<file path="src/rtl/lfsr_prbs_err_count.sv">
// lfsr_prbs_err_count: error accumulator and lock monitor fed by lfsr_prbs_check.
// The design is a two-stage pipeline:
//   - Stage 1 registers the popcount of err_in together with its valid strobe.
//   - Stage 2 runs the HUNT/SYNC/LOCKED state machine and the saturating BER counters.
// Optional feature macro: PRBS_ERR_LOCK_LOSS_EN enables the lock_loss_count counter.
module lfsr_prbs_err_count #(
  parameter int DATA_WIDTH   = 64,
  parameter int COUNT_WIDTH  = 48,
  parameter int LOCK_COUNT   = 16,
  parameter int BAD_THRESH   = 8,
  parameter int UNLOCK_COUNT = 4
) (
  input  logic                   clk,
  input  logic                   rst_n,
  input  logic [DATA_WIDTH-1:0]  err_in,
  input  logic                   err_in_valid,
  input  logic                   clear,
  input  logic                   snap,
  output logic                   locked,
  output logic [COUNT_WIDTH-1:0] err_count,
  output logic [COUNT_WIDTH-1:0] bit_count,
  output logic [COUNT_WIDTH-1:0] err_snap,
  output logic [COUNT_WIDTH-1:0] bit_snap,
  output logic                   sat,
  output logic [15:0]            lock_loss_count
);

  localparam int PW = $clog2(DATA_WIDTH + 1);
  localparam int GW = $clog2(LOCK_COUNT + 1);
  localparam int BW = $clog2(UNLOCK_COUNT + 1);
  localparam int SW = COUNT_WIDTH + 1;

  localparam logic [PW-1:0] BAD_T    = PW'(BAD_THRESH);
  localparam logic [GW-1:0] LOCK_T   = GW'(LOCK_COUNT);
  localparam logic [BW-1:0] UNLOCK_T = BW'(UNLOCK_COUNT);
  localparam logic [SW-1:0] WORD_INC = SW'(DATA_WIDTH);

  typedef enum logic [1:0] {HUNT, SYNC, LOCKED} state_t;

  state_t                 r_state;
  logic [PW-1:0]          r_pop;
  logic                   r_v1;
  logic [GW-1:0]          r_good_run;
  logic [BW-1:0]          r_bad_run;
  logic [COUNT_WIDTH-1:0] r_err_count;
  logic [COUNT_WIDTH-1:0] r_bit_count;
  logic [COUNT_WIDTH-1:0] r_err_snap;
  logic [COUNT_WIDTH-1:0] r_bit_snap;
  logic                   r_sat;

  logic [PW-1:0] w_pop;
  logic          w_clean;
  logic          w_bad;
  logic          w_accum;
  logic          w_unlock;
  logic [SW-1:0] w_err_sum;
  logic [SW-1:0] w_bit_sum;

  // Combinational popcount of the incoming error vector
  always_comb begin
    w_pop = '0;
    for (int unsigned i = 0; i < DATA_WIDTH; i++) begin
      w_pop = w_pop + PW'(err_in[i]);
    end
  end

  assign w_clean   = (r_pop == '0);
  assign w_bad     = (r_pop > BAD_T);
  assign w_accum   = r_v1 && (r_state == LOCKED);
  assign w_unlock  = w_accum && w_bad && ((r_bad_run + BW'(1)) == UNLOCK_T);
  assign w_err_sum = {1'b0, r_err_count} + SW'(r_pop);
  assign w_bit_sum = {1'b0, r_bit_count} + WORD_INC;

  // Stage 1: register popcount and its valid; reset drops any in-flight word
  always_ff @(posedge clk or negedge rst_n) begin
    if (!rst_n) begin
      r_pop <= '0;
      r_v1  <= 1'b0;
    end else begin
      r_v1 <= err_in_valid;
      if (err_in_valid) begin
        r_pop <= w_pop;
      end
    end
  end

  // Stage 2: lock state machine; only valid words advance state or run counters
  always_ff @(posedge clk or negedge rst_n) begin
    if (!rst_n) begin
      r_state    <= HUNT;
      r_good_run <= '0;
      r_bad_run  <= '0;
    end else if (r_v1) begin
      unique case (r_state)
        HUNT: begin
          if (w_clean) begin
            r_good_run <= GW'(1);
            r_state    <= (LOCK_COUNT == 1) ? LOCKED : SYNC;
            r_bad_run  <= '0;
          end
        end
        SYNC: begin
          if (!w_clean) begin
            r_state    <= HUNT;
            r_good_run <= '0;
          end else if ((r_good_run + GW'(1)) == LOCK_T) begin
            r_state    <= LOCKED;
            r_good_run <= '0;
            r_bad_run  <= '0;
          end else begin
            r_good_run <= r_good_run + GW'(1);
          end
        end
        LOCKED: begin
          if (!w_bad) begin
            r_bad_run <= '0;
          end else if (w_unlock) begin
            r_state    <= HUNT;
            r_bad_run  <= '0;
            r_good_run <= '0;
          end else begin
            r_bad_run <= r_bad_run + BW'(1);
          end
        end
        default: begin
          r_state <= HUNT;
        end
      endcase
    end
  end

  // Stage 2: saturating counters; snapshot takes pre-edge values, clear beats accumulation
  always_ff @(posedge clk or negedge rst_n) begin
    if (!rst_n) begin
      r_err_count <= '0;
      r_bit_count <= '0;
      r_err_snap  <= '0;
      r_bit_snap  <= '0;
      r_sat       <= 1'b0;
    end else begin
      if (snap) begin
        r_err_snap <= r_err_count;
        r_bit_snap <= r_bit_count;
      end
      if (clear) begin
        r_err_count <= '0;
        r_bit_count <= '0;
        r_sat       <= 1'b0;
      end else if (w_accum) begin
        r_err_count <= w_err_sum[COUNT_WIDTH] ? '1 : w_err_sum[COUNT_WIDTH-1:0];
        r_bit_count <= w_bit_sum[COUNT_WIDTH] ? '1 : w_bit_sum[COUNT_WIDTH-1:0];
        if (w_err_sum[COUNT_WIDTH] || w_bit_sum[COUNT_WIDTH]) begin
          r_sat <= 1'b1;
        end
      end
    end
  end

`ifdef PRBS_ERR_LOCK_LOSS_EN
  logic [15:0] r_lock_loss;

  // Saturating count of LOCKED->HUNT transitions; clear on the same edge wins
  always_ff @(posedge clk or negedge rst_n) begin
    if (!rst_n) begin
      r_lock_loss <= '0;
    end else if (clear) begin
      r_lock_loss <= '0;
    end else if (w_unlock && (r_lock_loss != '1)) begin
      r_lock_loss <= r_lock_loss + 16'd1;
    end
  end

  assign lock_loss_count = r_lock_loss;
`else
  assign lock_loss_count = '0;
`endif

  assign locked    = (r_state == LOCKED);
  assign err_count = r_err_count;
  assign bit_count = r_bit_count;
  assign err_snap  = r_err_snap;
  assign bit_snap  = r_bit_snap;
  assign sat       = r_sat;

endmodule

</file>
<file path="config.mk">
export PLATFORM = ihp-sg13g2
export DESIGN_NAME = lfsr_prbs_err_count
export DESIGN_NICKNAME = d
export VERILOG_FILES = /design/src/rtl/lfsr_prbs_err_count.sv
export SDC_FILE = /design/constraint.sdc
export NUM_CORES = 1
export LEC_CHECK = 0
export ABC_CLOCK_PERIOD_IN_PS = 5100
export BUFFER_PORTS_ARGS = -buffer_cell sg13g2_buf_2
export CAP_MARGIN = 0
export CELL_PAD_IN_SITES_DETAIL_PLACEMENT = 1
export CELL_PAD_IN_SITES_GLOBAL_PLACEMENT = 2
export CORE_ASPECT_RATIO = 1.1
export CORE_MARGIN = 20
export CORE_UTILIZATION = 39
export CTS_BUF_LIST = sg13g2_buf_16
export DETAILED_ROUTE_END_ITERATION = 12
export GPL_TIMING_DRIVEN = 1
export PLACE_DENSITY_LB_ADDON = 0.1
export SKIP_CTS_REPAIR_TIMING = 1
export SLEW_MARGIN = 20
export SYNTH_ARGS = -nofsm -noshare
export SYNTH_HDL_FRONTEND = slang
export SYNTH_SLANG_ARGS = --single-unit
</file>
<file path="constraint.sdc">
create_clock -name clk -period 5.1 [get_ports clk]
set_input_delay 0.255 -clock clk [delete_from_list [all_inputs] [get_ports clk]]
set_output_delay 0.255 -clock clk [all_outputs]
set_load 0.02 [all_outputs]
</file>
# ---- Word-level counts from Yosys, hierarchy flattened
# Index checks and enable logic that the tools add are counted.
dict set report word_totals {
  in_bits 69
  wordCells 128
  reg_bits 211
  out_inout_bits 210
}
dict set report op_classes {
  reduce_logical 13
  addsub 67
  eq_ne 10
  muxes 27
  order_cmp 1
}
# cell n
set op_table {}
lappend op_table {{$add 7x1->7} 57}
lappend op_table {{$mux 48} 6}
lappend op_table {{$add 48x7->49} 1}
lappend op_table {{$add 48x7->49 const B} 1}
lappend op_table {{$mux 5} 5}
lappend op_table {{$mux 3} 5}
lappend op_table {{$pmux 5 s3} 1}
lappend op_table {{$reduce_and 5->1} 3}
lappend op_table {{$mux 2} 5}
lappend op_table {{$pmux 3 s3} 1}
lappend op_table {{$add 6x1->7} 1}
lappend op_table {{$gt 7x4->1 const B} 1}
lappend op_table {{$logic_not 7->1} 1}
lappend op_table {{$add 5x1->6} 1}
lappend op_table {{$ne 2x2->1 const B} 3}
lappend op_table {{$pmux 2 s3} 1}
lappend op_table {{$add 4x1->5} 1}
lappend op_table {{$add 5x1->5 const B} 1}
lappend op_table {{$eq 5x5->1 const B} 1}
lappend op_table {{$add 3x1->4} 1}
lappend op_table {{$ne 2x1->1 const B} 2}
lappend op_table {{$reduce_bool 2->1} 2}
lappend op_table {{$add 2x1->3} 1}
lappend op_table {{$add 3x1->3 const B} 1}
lappend op_table {{other kinds (11)} 15}

# ---- Depth between registers and ports, before layout
# Gate-level depths: netlist of the first run.
dict set report logic_depth {
  depth_word 63
  ltp_mapped 24
  mapped_depth_nobuf 17
}

# ---- Worst setup path after synthesis of the first run
# No wires, ideal clock.
dict set report synth_timing {
  path_kind {register -> register}
  start {reg r_bit_count[6] (netlist: bit_count[6])}
  end {reg r_bit_count[46] (netlist: bit_count[46])}
  stages_incl_launch_ff 24
  arrival_time_ns 2.763
  required_time_ns 4.974
  n_path_buf 7
  slack_ns 2.212
  cell_sequence {dfrbpq_1 buf_4 and3_1 buf_2 and4_1 buf_2 and2_1 and2_1 buf_2 and4_1 buf_2 and2_1 buf_2 nand2_2 nor4_1 nand2b_2 or2_1 nor2_2 and3_1 and2_1 buf_2 nor2b_2 and4_1 nor3_1}
}
dict set report synth_via {
  elab_chain_cells 4
}
# element line
set synth_rtl {}
lappend synth_rtl {{start: declaration} 46} ;# logic [COUNT_WIDTH-1:0] r_bit_count;
lappend synth_rtl {{start signal: assignment} 151} ;# r_bit_count <= w_bit_sum[COUNT_WIDTH] ? '1 : w_bit_sum[COUNT_WIDTH-1:0];
lappend synth_rtl {{$add 48x7->49} 72} ;# assign w_bit_sum = {1'b0, r_bit_count} + WORD_INC;
lappend synth_rtl {{$mux 48} 151}
lappend synth_rtl {{$mux 48} 149} ;# end else if (w_accum) begin
lappend synth_rtl {{$mux 48} 145} ;# if (clear) begin
# No other way between the ends. The select of a mux whose other input is x is not followed.
# A chain may end at the register's enable or synchronous reset.

# ---- Final worst setup path of the first run
dict set report layout_timing {
  start {in err_in[7]}
  end {reg r_pop[5]}
}
dict set report layout_via {
  elab_chain_cells 57
}
# element line
set layout_rtl {}
lappend layout_rtl {{start: declaration} 15} ;# input logic [DATA_WIDTH-1:0] err_in,
lappend layout_rtl {{$add 7x1->7 (57 in series)} 63} ;# w_pop = w_pop + PW'(err_in[i]);
lappend layout_rtl {{end signal: assignment} 82} ;# r_pop <= w_pop;
lappend layout_rtl {{end: declaration} 41} ;# logic [PW-1:0] r_pop;
# No other way between the ends.

==> impl_metrics.tcl, run 1 <==
set metrics [dict create \
    area_growth_pct 15.95 \
    worstSetupStartpointType "primary input" \
    worstHoldPathCells 1 \
    cpMostUsedCell "xnor2_1" \
    place_ws_ns 1.445 \
    p_leak_nw 1876 \
    synth_top_area_cell "dfrbpq_1" \
    netSwitchingFraction_pct 32.46 \
    max_cap_violations 0 \
    htree_levels 2 \
    die-area_um2 77670 \
    grt_usage_pct 8.312 \
    io_buffers 262 \
    rows 65 \
    switchingPower_w 0.002087 \
    timing.rr.start "err_count[1]" \
    clockRootBuffer "buf_16" \
    synth_area_per_cell_um2 15.80 \
    dr.pass1.iters 4 \
    fmaxAchievable_mhz 298.3 \
    cp_top_family "XOR/XNOR gates" \
    syn_inst 1406 \
    drc 0 \
    fin_crit_sh_pct 65.74 \
    yosys_warnings 1 \
    reg2reg_depth 15 \
    boundaryPins 279 \
    skew_ns 0.006001 \
    fin_nets 1736 \
    relSlewSlack_pct 80.48 \
    hold_ws_ns 0.1336 \
    drive_gt1_share_pct 18.81 \
    criticalPathCategory "in2reg" \
    clk_pin_slew_ns 0.03 \
    finalSetupTns_ns 0 \
    overflow 0 \
    hold_viol_final 0 \
    endpoint_kind "flip-flop" \
    status "completed" \
    grt_setup_unrepaired "no" \
    diodes 0 \
    ys_seq_area_share_pct 44.33 \
    slew_violations 0 \
    r2r_setup_slack_ns 1.75 \
    final_cell_mix "buf_2, dfrbpq_1, o21ai_1, a21oi_1" \
    crit_buf_inv 1 \
    drv_fanout 0 \
    hp-class "in2reg" \
    clock_path_buffers 3 \
    numCtsBuffers 31 \
    final_antenna_net_count 0 \
    grt_antenna_before_repair 0 \
    grt_max_degree 9 \
    vias_per_cell 6.252 \
    via_count 10430 \
    clock-sinks 201 \
    dieHeight_um 290.3 \
    crit_fanout 8 \
    clk_latency_ns 0.25 \
    synth_area_leaders "dfrbpq_1, mux2_1, xnor2_1, o21ai_1, a21oi_1" \
    core_um2 55780 \
    worstMarginPinSlew_ns 0.4894 \
    pwr-share-seq_pct 35.0 \
    crit_required_ns 5.21 \
    synth_area_um2 22210 \
    drt_iter0_markers 423 \
    fp.dieW_um 267.5 \
    floorplan.initialDensity_pct 39.82 \
    p_per_area_nw_per_um2 249.6 \
    cts_tree "built" \
    hp-start "err_in_valid" \
    r2r-end "err_count[5]" \
    cpMaxStageDelayCell "nand4_1" \
    n_tap_cell 0 \
    final_common_cell "buf_2" \
    p_comb_share_pct 42.4 \
    grt_pass1_wl_um 78030 \
    post_drt_wl_per_cell_um 30.18 \
    worstPathCellList "buf_2, xnor2_1, xnor2_1, xnor2_1, xor2_1, xnor2_1, xor2_1, xnor2_1, o21ai_1, nand2_2, xnor2_1, or2_1, mux2_1, nand4_1, a22oi_1, and2_2, a21oi_2, nor4_2" \
    setup_viol 0 \
    grt_pass1_vias 11100 \
    yosysTopAreaCellShare_pct 44.33 \
    cp_data_arrival_time_ns 3.47 \
    p_int_w 0.004340 \
    wl_um 50370 \
    worst_slack_ns 1.747 \
    max_stage_delay_ns 0.35 \
    place_congestion 0.5838 \
    nFillCells 3829 \
    period_needed_ns 3.353 \
    synth.distinct_cells 43 \
    ys_ff_latch 201 \
    place_hpwl_um 40450 \
    hold_path_end "r_v1" \
    synth_ff_type "dfrbpq_1" \
    pwr-share-clk_pct 22.6 \
    peakVddDrop_mv 5.002 \
]
-- through the flow --
step / total power (W) / area (µm²) / instances / util (%)
2_1_floorplan: 0.004731 / 22320 / 1421 / -
3_3_place_gp: 0.004925 / 24210 / 1634 / 43.40
3_5_place_dp: 0.004999 / 24210 / 1634 / 43.40
4_1_cts: 0.006459 / 25760 / 1669 / 46.17
5_1_grt: 0.006824 / 25760 / 1669 / 46.17
6_report: 0.006429 / 25760 / 1669 / 46.17
-- cell families (layout without fill, tap and decap cells) --
group / count (synthesis) / after routing / synth area share (%)
AOI/OAI and AO/OA: 313 / 313 / 13.69
xor gates and xnor gates: 120 / 120 / 7.842
buffers and inverters: 187 / 435 / 6.314
DFF: 201 / 201 / 44.33
muxes: 101 / 101 / 8.267
other: 1 / 16 / 0.03267
and+or+nand+nor: 483 / 483 / 19.52
-- registers in the layout (all words and copies together), names as in the netlist --
name / count
err_count: 48
err_snap: 48
bit_count: 43
bit_snap: 43
r_pop: 7
r_good_run: 5
r_bad_run: 3
r_state: 2
r_v1: 1
sat: 1
-- how the worst max path moves through the flow --
stage                       startpoint             to  slack [ns]  depth (start not counted)
after floorplan           bit_count[6]  bit_count[46]        2.21                         23
after global placement       err_in[7]       r_pop[5]        1.56                         18
after detailed placement     err_in[7]       r_pop[5]        1.45                         18
after CTS                 err_count[1]   err_count[5]        1.70                         15
after global routing         err_in[7]       r_pop[5]        1.35                         18
final                        err_in[7]       r_pop[5]        1.75                         18
-- metal layers --
layer	vias up	wire length [µm]	GRT usage (%)
Metal3	73	22010	13.10
Metal5	-	0	0
Metal4	0	481	0
Metal2	4861	27880	20.96
Metal1	5500	-	-
-- layout make-up --
| class | count | area (µm²) | area share [%] |
|---|---|---|---|
| multi-input cells | 1017 | 10960 | 42.54 |
| clock inverters | 1 | 5.443 | 0.02113 |
| flip-flops and latches | 201 | 9847 | 38.23 |
| inverters | 50 | 274.0 | 1.064 |
| repair buffers | 350 | 3016 | 11.71 |
| clock buffers | 34 | 1542 | 5.988 |
| tie cells | 16 | 116.1 | 0.4509 |
-- Yosys cell counts, types with 15 or more instances --
library cell	n
dfrbpq_1	201
o21ai_1	145
a21oi_1	120
buf_1	111
nor2_1	103
xnor2_1	103
mux2_1	99
nand2_1	94
nand3_1	56
nor3_1	51
inv_1	49
and2_1	42
or2_1	23
a221oi_1	22
nand4_1	20
and4_1	18
xor2_1	17
nor2b_1	16
a21o_1	15
buf_2	15
nand2b_1	15
-- power groups by stage --
stage	sequential [W]	combinational (W)	clock, W
global placement	0.00227	0.00266	0
CTS	0.00225	0.00274	0.00147
global route	0.00226	0.00305	0.00152
floorplan	0.00226	0.00247	0
finish	0.00225	0.00272	0.00145
detailed placement	0.00227	0.00273	0
Note: power is estimated with default switching activity, not from simulation.
==> run 2: changes to the inputs <==
ABC_CLOCK_PERIOD_IN_PS = 3200   (was 5100)
CORE_UTILIZATION = 36   (was 39)
clock period = 3.2 ns   (was 5.1 ns; I/O delays follow)
==> impl_metrics.tcl, run 2 (synthesis results as in run 1) <==
set metrics [dict create \
    status "completed" \
    worstMarginPinSlew_ns 0.3765 \
    hp-class "in2reg" \
    clock-sinks 201 \
    multi_input_area_um2 10980 \
    grt_antenna_before_repair 0 \
    fin_nets 1751 \
    clockRootBuffer "buf_16" \
    relSlewSlack_pct 84.98 \
    finalSetupTns_ns 0 \
    final_cells 1684 \
    grt_pass1_vias 10950 \
    clk_latency_ns 0.25 \
    max_cap_violations 0 \
    n_tap_cell 0 \
    drive_gt1_share_pct 19.00 \
    final_antenna_net_count 0 \
    dieHeight_um 300.5 \
    post-place-cells 1648 \
    skew_ns 0.005786 \
    cp_data_arrival_time_ns 3.05 \
    rows 68 \
    period_needed_ns 2.926 \
    numCtsBuffers 31 \
    grt_usage_pct 7.872 \
    worstSetupStartpointType "flip-flop" \
    htree_levels 2 \
    boundaryPins 279 \
    drt_iter0_markers 418 \
    floorplan.initialDensity_pct 36.52 \
    ff_latch_area_um2 9847 \
    grt_setup_unrepaired "no" \
    drt-metal2-wl_um 27930 \
    post_drt_wl_per_cell_um 30.34 \
    r2r_setup_slack_ns 0.27 \
    drc 0 \
    diodes 0 \
    endpoint_kind "flip-flop" \
    crit_required_ns 3.33 \
    die-area_um2 83190 \
    p_per_area_nw_per_um2 398.8 \
    grt_pass1_wl_um 78240 \
    crit_fanout 8 \
    core_um2 60830 \
    hold_path_end "err_count[15]" \
    p_leak_nw 2179 \
    wl_um 51100 \
    placedInstanceArea_um2 24310 \
    stdcell_area_um2 25900 \
    metal3_length_um 22890 \
    hp-start "clear" \
    place_hpwl_um 41670 \
    wl_metal4_um 279 \
    nFillCells 4240 \
    final_cell_mix "buf_2, dfrbpq_1, o21ai_1, a21oi_1, xnor2_1" \
    reg2reg_depth 16 \
    setup_viol 0 \
    overflow 0 \
    fp.dieW_um 276.8 \
    place_congestion 0.5564 \
    fin_crit_sh_pct 91.44 \
    vias_per_cell 6.141 \
    timing.rr.start "bit_count[6]" \
    clk_pin_slew_ns 0.02 \
    io_buffers 262 \
    criticalPathCategory "reg2reg" \
    dr.pass1.iters 4 \
    clock_path_buffers 3 \
    via_count 10340 \
    final_common_cell "buf_2" \
    r2r-end "bit_count[46]" \
    fmaxAchievable_mhz 341.7 \
    cts_tree "built" \
    drv_fanout 0 \
    hold_viol_final 0 \
    grt_max_degree 9 \
    area_growth_pct 16.61 \
    peakVddDrop_mv 38.09 \
    slew_violations 0 \
    worstHoldPathCells 2 \
]
==> run 2: cell type report <==
cell class / count / area share [%]
inverters: 50 / 1.058
clock buffers: 34 / 5.954
flip-flops and latches: 201 / 38.02
clock inverters: 1 / 0.02102
multi-input cells: 1017 / 42.38
repair buffers: 365 / 12.12
tie cells: 16 / 0.4483
==> run 2: worst max-delay path, stage by stage (launching register included) <==
cell and delay, ns:
dfrbpq_1 0.27, and3_1 0.22, and4_1 0.23, and2_1 0.12, and2_1 0.15, and4_1 0.22, and2_1 0.15, nand2_2 0.11
nor4_2 0.20, nand2b_2 0.11, or2_1 0.15, nor2_2 0.11, and3_1 0.17, and2_1 0.16, nor2b_2 0.18, and4_1 0.18
nor3_1 0.03
==> run 2: worst max path at each step <==
stage | startpoint | to | slack, ns
4_1_cts | bit_count[6] | bit_count[46] | 0.12
2_1_floorplan | bit_count[6] | bit_count[46] | 0.31
3_3_place_gp | err_in[7] | r_pop[5] | 0.14
6_report | bit_count[6] | bit_count[46] | 0.27
5_1_grt | err_in[3] | r_pop[5] | 0.05
3_5_place_dp | err_in[25] | r_pop[5] | 0.07
==> run 2: power by group <==
part,internal (W),total [W],switching [W]
clock network,0.00154,0.00232,0.000773
logic,0.00190,0.00442,0.00251
registers,0.00355,0.00359,0.0000400
total,0.00700,0.0103,0.00333
==> run 2: metrics by stage <==
step	hold slack (ns)	utilization [%]	setup slack [ns]	power (W)
after floorplan	0.1922	-	0.3115	0.007540
after global placement	0.2635	39.97	0.1375	0.007952
after detailed placement	0.2683	39.97	0.06722	0.008071
after CTS	-0.006556	42.52	0.1208	0.01040
after global routing	0.08088	42.58	0.05073	0.01101
final	0.1018	42.58	0.2738	0.01033
==> run 2: routing by layer <==
| metal | track usage (%) | share of wire (%) |
|---|---|---|
| Metal5 | 0 | 0 |
| Metal4 | 0 | 0.55 |
| Metal3 | 12.81 | 45 |
| Metal2 | 19.37 | 55 |
